<file path="src/rtl/comp_seq.sv">
// comp_seq: clock sequencer for a comparator bank with output sync, phase timeouts and majority voting
module comp_seq #(
    parameter int NCH   = 4,
    parameter int NVOTE = 3,
    parameter int SYNC  = 2,
    parameter int TMO   = 16
) (
    input  logic           clk,
    input  logic           rst_n,
    input  logic           start,
    input  logic           mode,
    output logic [NCH-1:0] comp_clk,
    input  logic [NCH-1:0] comp_p,
    input  logic [NCH-1:0] comp_n,
    output logic           busy,
    output logic           done,
    output logic [NCH-1:0] result,
    output logic [NCH-1:0] err
);
    localparam int CW = $clog2(TMO);
    localparam int VW = $clog2(NVOTE + 1);

    if (NVOTE < 1 || NVOTE % 2 == 0) begin : g_bad_nvote
        $error("comp_seq: NVOTE must be odd and >= 1");
    end
    if (SYNC < 2) begin : g_bad_sync
        $error("comp_seq: SYNC must be >= 2");
    end
    if (TMO < SYNC + 2) begin : g_bad_tmo
        $error("comp_seq: TMO must be >= SYNC+2");
    end

    typedef enum logic [1:0] {IDLE, EVAL, PRE, DONE} state_t;

    state_t         state_q, state_d;
    logic [CW-1:0]  cnt_q, cnt_d;
    logic [VW-1:0]  vidx_q, vidx_d;
    logic [VW-1:0]  v_q, v_d;
    logic [VW-1:0]  ones_q [NCH];
    logic [VW-1:0]  ones_d [NCH];
    logic [NCH-1:0] err_acc_q, err_acc_d;
    logic [NCH-1:0] syn_p_q [SYNC];
    logic [NCH-1:0] syn_p_d [SYNC];
    logic [NCH-1:0] syn_n_q [SYNC];
    logic [NCH-1:0] syn_n_d [SYNC];
    logic [NCH-1:0] comp_clk_q, comp_clk_d;
    logic [NCH-1:0] result_q, result_d;
    logic [NCH-1:0] err_q, err_d;
    logic           busy_q, busy_d;
    logic           done_q, done_d;
    logic [NCH-1:0] sp, sn, resolved, precharged;
    logic           cnt_tmo;

    assign sp         = syn_p_q[SYNC-1];
    assign sn         = syn_n_q[SYNC-1];
    assign resolved   = sp ^ sn;
    assign precharged = ~(sp | sn);
    assign cnt_tmo    = cnt_q == CW'(TMO - 1);
    assign comp_clk   = comp_clk_q;
    assign busy       = busy_q;
    assign done       = done_q;
    assign result     = result_q;
    assign err        = err_q;

    // shift the raw comparator outputs through the synchroniser chains
    always_comb begin
        syn_p_d[0] = comp_p;
        syn_n_d[0] = comp_n;
        for (int k = 1; k < SYNC; k++) begin
            syn_p_d[k] = syn_p_q[k-1];
            syn_n_d[k] = syn_n_q[k-1];
        end
    end

    // sequencer: phase transitions, vote tallying, fault accumulation and result formation
    always_comb begin
        state_d   = state_q;
        cnt_d     = cnt_q + CW'(1);
        vidx_d    = vidx_q;
        v_d       = v_q;
        ones_d    = ones_q;
        err_acc_d = err_acc_q;
        result_d  = result_q;
        err_d     = err_q;
        case (state_q)
            IDLE: if (start) begin
                state_d   = EVAL;
                vidx_d    = '0;
                v_d       = mode ? VW'(NVOTE) : VW'(1);
                err_acc_d = '0;
                for (int i = 0; i < NCH; i++) ones_d[i] = '0;
            end
            EVAL: if (&resolved || cnt_tmo) begin
                state_d   = PRE;
                err_acc_d = err_acc_q | ~resolved;
                for (int i = 0; i < NCH; i++) ones_d[i] = ones_q[i] + VW'(resolved[i] & sp[i]);
            end
            PRE: if (&precharged || cnt_tmo) begin
                err_acc_d = err_acc_q | ~precharged;
                if (vidx_q == v_q - VW'(1)) begin
                    state_d = DONE;
                    err_d   = err_acc_d;
                    for (int i = 0; i < NCH; i++) result_d[i] = ones_q[i] > (v_q >> 1);
                end else begin
                    state_d = EVAL;
                    vidx_d  = vidx_q + VW'(1);
                end
            end
            DONE:    state_d = IDLE;
            default: state_d = IDLE;
        endcase
        if (state_d != state_q) cnt_d = '0;
        comp_clk_d = {NCH{state_d == EVAL}};
        busy_d     = state_d != IDLE;
        done_d     = state_d == DONE;
    end

    // state and output registers; reset drops comparator clocks immediately
    always_ff @(posedge clk or negedge rst_n) begin
        if (!rst_n) begin
            state_q    <= IDLE;
            cnt_q      <= '0;
            vidx_q     <= '0;
            v_q        <= '0;
            err_acc_q  <= '0;
            comp_clk_q <= '0;
            result_q   <= '0;
            err_q      <= '0;
            busy_q     <= 1'b0;
            done_q     <= 1'b0;
            for (int i = 0; i < NCH; i++) ones_q[i] <= '0;
            for (int k = 0; k < SYNC; k++) begin
                syn_p_q[k] <= '0;
                syn_n_q[k] <= '0;
            end
        end else begin
            state_q    <= state_d;
            cnt_q      <= cnt_d;
            vidx_q     <= vidx_d;
            v_q        <= v_d;
            err_acc_q  <= err_acc_d;
            comp_clk_q <= comp_clk_d;
            result_q   <= result_d;
            err_q      <= err_d;
            busy_q     <= busy_d;
            done_q     <= done_d;
            ones_q     <= ones_d;
            syn_p_q    <= syn_p_d;
            syn_n_q    <= syn_n_d;
        end
    end
endmodule

</file>
<file path="config.mk">
export PLATFORM = ihp-sg13g2
export DESIGN_NAME = comp_seq
export DESIGN_NICKNAME = d
export VERILOG_FILES = /design/src/rtl/comp_seq.sv
export SDC_FILE = /design/constraint.sdc
export NUM_CORES = 1
export LEC_CHECK = 0
export ABC_AREA = 1
export ABC_CLOCK_PERIOD_IN_PS = 2100
export BUFFER_PORTS_ARGS = -buffer_cell sg13g2_buf_2
export CORE_ASPECT_RATIO = 0.8
export CORE_MARGIN = 22
export CORE_UTILIZATION = 30
export DETAILED_ROUTE_END_ITERATION = 10
export GPL_ROUTABILITY_DRIVEN = 0
export SLEW_MARGIN = 20
export SYNTH_ARGS = -nofsm -noshare
export SYNTH_HDL_FRONTEND = slang
export SYNTH_SLANG_ARGS = --single-unit
export TNS_END_PERCENT = 1
</file>
<file path="constraint.sdc">
create_clock -name clk -period 2.1 [get_ports clk]
set_input_delay 0.315 -clock clk [delete_from_list [all_inputs] [get_ports clk]]
set_output_delay 0.315 -clock clk [all_outputs]
set_load 0.005 [all_outputs]
</file>
<file path="ihp-sg13g2_excerpts/config.mk">
# Excerpt of ihp-sg13g2/config.mk
# A value set with ?= is a default, which the design's own settings replace.
export DONT_USE_CELLS += \
sg13g2_lgcp_1 \
sg13g2_sighold \
sg13g2_slgcp_1 \
sg13g2_dfrbp_2
export IO_PLACER_V ?= Metal2
export IO_PLACER_H ?= Metal3
export MIN_ROUTING_LAYER    ?= Metal2
export MAX_ROUTING_LAYER    ?= Metal5
</file>
<file path="ihp-sg13g2_excerpts/tech.lef">
# Excerpt of ihp-sg13g2/lef/sg13g2_tech.lef
LAYER Metal1
  TYPE ROUTING ;
  DIRECTION HORIZONTAL ;
  PITCH 0.42 ;
  WIDTH 0.16 ;
END Metal1
LAYER Metal2
  TYPE ROUTING ;
  DIRECTION VERTICAL ;
  PITCH 0.48 ;
  WIDTH 0.20 ;
END Metal2
LAYER Metal3
  TYPE ROUTING ;
  DIRECTION HORIZONTAL ;
  PITCH 0.42 ;
  WIDTH 0.20 ;
END Metal3
LAYER Metal4
  TYPE ROUTING ;
  DIRECTION VERTICAL ;
  PITCH 0.48 ;
  WIDTH 0.20 ;
END Metal4
LAYER Metal5
  TYPE ROUTING ;
  DIRECTION HORIZONTAL ;
  PITCH 0.42 ;
  WIDTH 0.20 ;
END Metal5
# Excerpt of ihp-sg13g2/lef/sg13g2_stdcell.lef
SITE CoreSite
  CLASS CORE ;
  SIZE 0.48 BY 3.78 ;
END CoreSite
</file>
<file path="ihp-sg13g2_excerpts/setRC.tcl">
# Excerpt of ihp-sg13g2/setRC.tcl
# kohm/um and pF/um, for estimates until the routed wires are extracted.
set_layer_rc -layer Metal2 -resistance 2.53519E-03 -capacitance 1.69121E-04
set_layer_rc -layer Metal3 -resistance 1.54329E-03 -capacitance 1.82832E-04
set_layer_rc -layer Metal4 -resistance 6.31424E-04 -capacitance 1.66454E-04
set_layer_rc -layer Metal5 -resistance 6.84051E-04 -capacitance 8.57431E-05
set_wire_rc -signal -resistance 2.07259E-03 -capacitance 1.73072E-04
set_wire_rc -clock -resistance 2.48603E-03 -capacitance 1.44812E-04
</file>
<file path="ihp-sg13g2_excerpts/cells.lib">
/* Parts of the Liberty data used for synthesis and timing (excerpt, values as in the source).
   Cells: for some kinds of gate, the type with the most total area after synthesis. Some cells of
   the worst setup path after synthesis are included. Some of that path's arcs have their delay
   table, in full. Further tables are examples, with their first few index points only. Everything
   else is left out. */
/* ihp-sg13g2/lib/sg13g2_stdcell_typ_1p20V_25C.lib */
library (sg13g2_stdcell_typ_1p20V_25C) {
  delay_model : table_lookup;
  capacitive_load_unit (1,pf);
  leakage_power_unit : "1pW";
  time_unit : "1ns";
  voltage_unit : "1V";
  nom_temperature : 25;
  nom_voltage : 1.2;
  operating_conditions (sg13g2_stdcell_typ_1p20V_25C) {
    process : 1;
    temperature : 25;
    voltage : 1.2;
  }
  power_lut_template (POWER_7x7ds1) {
    variable_1 : input_transition_time;
    variable_2 : total_output_net_capacitance;
  }
  lu_table_template (TIMING_DELAY_7x7ds1) {
    variable_1 : input_net_transition;
    variable_2 : total_output_net_capacitance;
  }
  power_lut_template (passive_POWER_7x1ds1) {
    variable_1 : input_transition_time;
  }
  cell (sg13g2_dfrbpq_1) {
    area : 48.9888;
    cell_leakage_power : 510.516;
    pin (Q) {
      direction : "output";
      function : "IQ";
      timing () {
        related_pin : "CLK";
        timing_sense : non_unate;
        timing_type : rising_edge;
        cell_rise (TIMING_DELAY_7x7ds1) {
          index_1 ("0.0186, 0.0966, 0.174, 0.3294, 0.6408, 1.263, 2.5074");
          index_2 ("0.001, 0.0234, 0.039, 0.0648, 0.108, 0.18, 0.3");
          values ( \
            "0.156312, 0.221556, 0.264872, 0.336742, 0.456284, 0.655461, 0.98727", \
            "0.193883, 0.259702, 0.303134, 0.374646, 0.494267, 0.693571, 1.02603", \
            "0.219552, 0.28525, 0.328671, 0.400172, 0.519756, 0.718981, 1.05283", \
            "0.258003, 0.323679, 0.367198, 0.438686, 0.558207, 0.75734, 1.0894", \
            "0.313349, 0.378983, 0.422406, 0.494019, 0.613563, 0.812697, 1.14462", \
            "0.389671, 0.455303, 0.498808, 0.570266, 0.689911, 0.889149, 1.22102", \
            "0.492522, 0.55849, 0.601935, 0.673454, 0.793027, 0.992345, 1.32417" \
          );
        }
      }
    }
    pin (CLK) {
      direction : "input";
      capacitance : 0.00276968;
      internal_power () {
        rise_power (passive_POWER_7x1ds1) {
          index_1 ("0.0186, 0.0966");
          values ( \
            "0.0110468, 0.0106605" \
          );
        }
      }
    }
    pin (D) {
      direction : "input";
      capacitance : 0.00141962;
    }
    pin (RESET_B) {
      direction : "input";
      capacitance : 0.00508666;
    }
    ff (IQ,IQN) {
      clear : "RESET_B'";
      clocked_on : "CLK";
      next_state : "D";
    }
  }
  cell (sg13g2_inv_1) {
    area : 5.4432;
    cell_leakage_power : 63.0032;
    pin (Y) {
      direction : "output";
      function : "!(A)";
    }
    pin (A) {
      direction : "input";
      capacitance : 0.00286745;
    }
  }
  cell (sg13g2_nand2_1) {
    area : 7.2576;
    cell_leakage_power : 81.2456;
    pin (Y) {
      direction : "output";
      function : "!(A*B)";
      internal_power () {
        related_pin : "B";
        rise_power (POWER_7x7ds1) {
          index_1 ("0.0186, 0.0966, 0.174");
          index_2 ("0.001, 0.0234, 0.039");
          values ( \
            "0.00191815, 0.00206323, 0.00203896", \
            "0.00176814, 0.00192937, 0.00193448", \
            "0.00188254, 0.00186873, 0.00190522" \
          );
        }
      }
    }
    pin (A) {
      direction : "input";
      capacitance : 0.00288593;
    }
    pin (B) {
      direction : "input";
      capacitance : 0.00297812;
    }
  }
  cell (sg13g2_o21ai_1) {
    area : 9.072;
    cell_leakage_power : 126.64;
    pin (Y) {
      direction : "output";
      function : "!((A1+A2)*B1)";
    }
    pin (A1) {
      direction : "input";
      capacitance : 0.00337155;
    }
    pin (A2) {
      direction : "input";
      capacitance : 0.0033406;
    }
    pin (B1) {
      direction : "input";
      capacitance : 0.00320963;
    }
  }
  cell (sg13g2_or2_1) {
    area : 9.072;
    pin (X) {
      direction : "output";
      function : "(A+B)";
      timing () {
        related_pin : "B";
        timing_sense : positive_unate;
        timing_type : combinational;
        cell_fall (TIMING_DELAY_7x7ds1) {
          index_1 ("0.0186, 0.0966, 0.174, 0.3294, 0.6408, 1.263, 2.5074");
          index_2 ("0.001, 0.0234, 0.039, 0.0648, 0.108, 0.18, 0.3");
          values ( \
            "0.0860163, 0.150795, 0.186651, 0.244755, 0.340859, 0.500857, 0.767174", \
            "0.117977, 0.183621, 0.219802, 0.277703, 0.373874, 0.533891, 0.800031", \
            "0.140645, 0.207804, 0.244218, 0.302437, 0.398807, 0.558768, 0.825166", \
            "0.173712, 0.24389, 0.280525, 0.338969, 0.435678, 0.595908, 0.862273", \
            "0.219241, 0.296161, 0.333912, 0.39195, 0.488291, 0.648049, 0.914875", \
            "0.278542, 0.368128, 0.406942, 0.465618, 0.561354, 0.720658, 0.987016", \
            "0.355177, 0.464747, 0.507278, 0.568846, 0.667107, 0.827075, 1.09223" \
          );
        }
      }
    }
    pin (A) {
      direction : "input";
      capacitance : 0.00246875;
    }
    pin (B) {
      direction : "input";
      capacitance : 0.00229712;
    }
  }
}
</file>
After elaboration in Yosys (flattened, before gate mapping). Cells that the tools add are included.

Flip-flop bits (word level): 49. Latch bits: 0. Memory bits (writable): 0. Bits in read-only memories: 0. Bits of input ports: 12. Output and inout port bits: 14. Logic and storage cells: 84. Memories: 0.

Add/subtract/negate cells: 7. Multiply operators: 0. Divide/modulo/power cells: 0. Magnitude comparators: 4. Equality and inequality tests: 12. Shifts and indexed selects: 0. Multiplexer cells: 18. Bitwise gates (word level): 11. Reductions and logical operators: 14.

Operators by type and width (count): $mux 2 (8); $mux 4 (4); $mux 8 (2); $pmux 8 s2 (1); $reduce_and 4->1 (4); $not 4->4 (3); $or 4x4->4 (3); $pmux 4 s3 (1); $add 2x1->2 (4); $gt 2x1->1 (4); $ne 2x2->1 const B (4); $pmux 2 s4 (1); $eq 2x2->1 const B (3); $reduce_and 3->1 (2); $reduce_bool 2->1 (3); $add 4x1->4 const B (1); $and 1x1->1 (4); $eq 2x1->1 const B (2); $eq 4x4->1 const B (1); $pmux 2 s2 (1); $xor 4x4->4 (1); $reduce_bool 3->1 (1); $add 2x1->2 const B (1); $eq 2x2->1 (1); other kinds (5) (6).

Longest topological paths before layout.
Depth in word-level cells: 8. Depth in mapped cells: 10. Mapped depth without buffers: 10.

Worst setup path after synthesis. No wires, ideal clock.

Path kind: reg-to-reg. From: register v_q[1]. To: register busy_q (netlist: busy). Setup time: 0.119 ns. Arrival time: 0.836 ns. Required time: 1.981 ns. Setup slack: 1.145 ns. Stages on the path, launching flop included: 9. Buffers on the path: 1. Clock period less this slack: 0.955 ns. Path through: dfrbpq_1 -> xnor2_1 -> nand2_1 -> nand2_1 -> nor2_1 -> nor2_2 -> nand2_2 -> buf_8 -> or2_1.

Longest elaborated chain between the ends: 6.

Ends and longest elaborated chain: start, declared (RTL line 38) `logic [VW-1:0] v_q, v_d;`; start signal, assigned (RTL line 140) `v_q <= v_d;`; $sub 2x1->2 (RTL line 100) `if (vidx_q == v_q - VW'(1)) begin`; $eq 2x2->1 (RTL line 100); $mux 2 (RTL line 100); $mux 2 (RTL line 98) `PRE: if (&precharged || cnt_tmo) begin`; $pmux 2 s4 (RTL line 85) `case (state_q)`; net state_d[1] (RTL line 35) `state_t state_q, state_d;`; $reduce_bool 2->1 (RTL line 114) `busy_d = state_d != IDLE;`; net busy_d (RTL line 49) `logic busy_q, busy_d;`; end signal, assigned (RTL line 145) `busy_q <= busy_d;`; end, declared (RTL line 49).

The timed path passes the listed nets, and every way through them passes these cells. A chain may end at the register's enable or synchronous reset.

Worst setup path in the final report.
From: register state_q[1]. To: register err_q[0] (netlist: err[0]).

Longest elaborated chain between the ends: 2.

Ends and longest elaborated chain: start, declared (RTL line 35); start signal, assigned (RTL line 137) `state_q <= state_d;`; $eq 2x2->1 (RTL line 85); $reduce_and 3->1 (no source line); end signal, assigned (RTL line 144) `err_q <= err_d;`; end, declared (RTL line 48) `logic [NCH-1:0] err_q, err_d;`.

No other way between the ends.

Use of the excerpt's cells after synthesis.
Instances and area: dfrbpq_1 (count 49, total area 2400.5 sq um); nand2_1 (count 55, total area 399.2 sq um); o21ai_1 (count 21, total area 190.5 sq um); inv_1 (count 31, total area 168.7 sq um); or2_1 (count 1, total area 9.1 sq um); types not in the excerpt (19) (count 88, total area 894.5 sq um); total (count 245, total area 4062.4 sq um).

Worst setup path after synthesis, arc by arc. No wires, ideal clock.

Path kind: reg-to-reg. Launch clock arrival: 0.0000 ns.

Arc by arc: dfrbpq_1 (pins CLK to Q, edges rise to rise, slew at the input 0.0000 ns, load capacitance 0.0219 pF, cell delay 0.2081 ns); xnor2_1 (pins B to Y, edges rise to rise, slew at the input 0.0974 ns, load capacitance 0.0125 pF, cell delay 0.1482 ns); nand2_1 (pins A to Y, edges rise to fall, slew at the input 0.1396 ns, load capacitance 0.0028 pF, cell delay 0.0704 ns); nand2_1 (pins A to Y, edges fall to rise, slew at the input 0.0506 ns, load capacitance 0.0030 pF, cell delay 0.0378 ns); nor2_1 (pins B to Y, edges rise to fall, slew at the input 0.0313 ns, load capacitance 0.0087 pF, cell delay 0.0446 ns); nor2_2 (pins A to Y, edges fall to rise, slew at the input 0.0445 ns, load capacitance 0.0060 pF, cell delay 0.0624 ns); nand2_2 (pins B to Y, edges rise to fall, slew at the input 0.0490 ns, load capacitance 0.0168 pF, cell delay 0.0789 ns); buf_8 (pins A to X, edges fall to fall, slew at the input 0.0663 ns, load capacitance 0.0264 pF, cell delay 0.0948 ns); or2_1 (pins B to X, edges fall to fall, slew at the input 0.0270 ns, load capacitance 0.0014 pF, cell delay 0.0907 ns).

Arrival time: 0.8359 ns. Required time: 1.9810 ns. Setup slack: 1.1450 ns.

==> flow_summary_export.csv <==
group,metric,value,unit
synth,synth-seq-cells,49,
placed_design,io_buffers,25,
grt,grt_first_pass_wirelength,10100,um
power,p_per_area,535,mW/mm^2
routing,metal2_length,2820,um
power,p_sw_frac,0.229,
sta,period_share,0.583,
routing,metal3_length,3320,um
routing,first_pass_iters,6,
worst_setup_path,reg2reg_from,"state_q[1]",
worst_setup_path,reg2reg_depth,9,
worst_setup_path,worstPathRequired,2.22,ns
sta,maxSlewHeadroom,0.903,
flow_run,cap_viol_max_count,0,
sta,hold_viol,0,
sta,setup_slack,0.876,ns
cts,cts_tree,"built",
cts,ctsRootBufferMaster,"buf_4",
cts,clk_latency,0.24,ns
die,coreArea,0.0132,sq mm
final_layout,fin_util,0.338,
sta,setup-tns-final,0,ns
power,p_seq_frac,0.654,
synth,synthMuxAreaShare,0.00447,
synth,synth-simple-area-share,0.246,
placed_design,placed_area,0.00430,sq mm
grt,grt_overflow_total,0,
synth,ys_types,24,
synth,syn_inst,245,
worst_setup_path,startpoint,"state_q[1]",
synth,yosysSeqAreaShare,0.591,
cts,cts.sinks,49,
outcome,status,"finished, final reports clean",
routing,dr_total_vias,1637,
final_layout,most-common-layout-cells,"55 x nand2_1, 49 x dfrbpq_1, 38 x inv_1",
routing,via_per_inst,5.57,
cts,numCtsBuffers,9,
cts,cts_max_level,3,
routing,wirelength,6250,um
cts,post-cts-setup-buffers,0,
die,num_rows,27,
power,p_int,1.84,mW
routing,top_layer,"Metal5",
die,n_tap_cell,0,
power,power,2.39,mW
cts,clk_pin_slew_worst_paths,0.05,ns
worst_setup_path,end_kind,"flip-flop",
die,die_width,174,um
placed_design,pre_cts_ws,0.892,ns
synth,yosysWarnings,1,
power,combinationalPowerShare,0.191,
sta,fmax,0.817,GHz
synth,syn_area_per_cell,16.6,sq um
final_layout,drive_above_1_share,0.180,
cts,ctsResizeCount,0,
sta,final-max-slew-violation-count,0,
routing,routedWlPerCell,21.3,um
final_layout,layout_commonest_cell,"nand2_1",
sta,clock_skew,0.00380,ns
die,ios,26,
final_layout,fin_area,0.00447,sq mm
power,peakVddDrop,5.30,mV
worst_setup_path,path_class,"flip-flop to flip-flop",
power,p_clk_frac,0.155,
worst_setup_path,start_kind,"flip-flop",
cts,clock_path_buffers,2,
die,die_h,148,um
synth,synth-compound-area-share,0.0692,
synth,synth_fp_nets,257,
synth,synth_comb_area_leader,"simple AND/OR/NAND/NOR gates",
synth,yosys.area_share.xor_xnor,0.0214,
final_layout,areaGrowthSynthToFinish,9.96,%
worst_setup_path,r2r_end,"err[0]",
die,dieArea,0.0258,sq mm
cts,holdBufCountCts,0,
sta,grt_setup_unrepaired,"no",
sta,drv_fanout,0,
routing,drc,0,
grt,grt_pass1_vias,1731,
routing,wl_metal4,103,um
routing,antenna_left,0,
placed_design,dp_hpwl,4820,um
worst_hold_path,hp-class,"input port to flip-flop",
worst_setup_path,worstPathArrival,1.34,ns
sta,min_period,1.22,ns
synth,syn_area,0.00406,sq mm
grt,grt_use_total,0.0361,
sta,setup_viol,0,
grt,grt_max_degree,9,
final_layout,nets,301,
worst_setup_path,reg2reg_slack,0.88,ns
worst_setup_path,endpoint,"err[0]",
final_layout,antenna_cells,0,
sta,tightest_slew,0.242,ns
power,p_sw,0.547,mW
power,leakagePower,563,nW
worst_setup_path,critPathMaxFanout,8,
routing,drt_iter0_drc,94,
die,start_util,0.307,
grt,grt_antenna_before_repair,0,
## cells in the mapped netlist, drive strengths merged
cell type  instances  share of area
a21oi             10          0.022
and2               1         0.0022
buf                6          0.023
dfrbpq            49           0.59
inv               33          0.045
mux2               1         0.0045
nand2             63           0.12
nand2b             5          0.011
nand3             15          0.033
nand4              2         0.0054
nor2              23          0.046
nor2b              3         0.0085
nor3               5          0.015
o21ai             21          0.047
or2                1         0.0022
or3                1         0.0031
xnor2              5          0.018
xor2               1         0.0036
## metal layers
metal / vias up / GRT usage
Metal1: 901 / -
Metal2: 710 / 0.0769
Metal3: 24 / 0.0681
Metal4: 2 / 0
Metal5: - / 0
## cells by family (layout without fill, tap and decap cells)
group	count (synthesis)	count (layout)
AND/OR/NAND/NOR	119	119
flip-flops	49	49
buffers and inverters	39	88
AO/OA/AOI/OAI	31	31
XOR/XNOR	6	6
multiplexers	1	1
## power by group through the flow
stage / clock network [mW] / logic [mW] / registers [mW]
after global placement: 0 / 0.445 / 1.57
after detailed placement: 0 / 0.460 / 1.58
final: 0.371 / 0.457 / 1.56
after CTS: 0.389 / 0.463 / 1.56
after global routing: 0.425 / 0.523 / 1.58
after floorplan: 0 / 0.353 / 1.56
## sequential cells by signal, indices dropped and copies added (netlist names), 4 cells and up
name,flops
cnt_q,4
err,4
err_acc_q,4
ones_q,8
result,4
sn,4
sp,4
syn_n_d,4
syn_p_d,4
## worst max-delay path, cell delays in order, from the launching register on
cell	delay [ns]
dfrbpq_1	0.23
inv_1	0.06
nor2_2	0.11
inv_2	0.11
nor3_2	0.17
nor2_2	0.06
nand2_2	0.06
buf_1	0.15
nand3_1	0.10
nand2_1	0.06
## worst min-delay path by stage
| stage | startpoint | endpoint | slack [ns] | cells past startpoint |
|---|---|---|---|---|
| 6_report | comp_p[2] | syn_p_d[2] | 0.16 | 1 |
| 3_3_place_gp | syn_n_d[3] | sn[3] | 0.19 | 0 |
| 4_1_cts | comp_p[2] | syn_p_d[2] | 0.15 | 1 |
| 2_1_floorplan | syn_n_d[0] | sn[0] | 0.18 | 0 |
| 3_5_place_dp | syn_p_d[2] | sp[2] | 0.18 | 0 |
| 5_1_grt | comp_p[2] | syn_p_d[2] | 0.12 | 1 |
## per-stage QoR
| step | instances | hold slack, ns |
|---|---|---|
| after floorplan | 245 | 0.184 |
| after global placement | 278 | 0.186 |
| after detailed placement | 278 | 0.185 |
| after CTS | 294 | 0.146 |
| after global routing | 294 | 0.123 |
| final | 294 | 0.163 |
## cell type report
type / instances / area, sq um
clock buffer: 9 / 131
clock inverter: 7 / 38.1
fill: 873 / 8760
inverter: 33 / 183
multi-input combinational: 157 / 1390
sequential: 49 / 2400
timing repair buffer: 39 / 328
(Power assumes the default switching activity.)
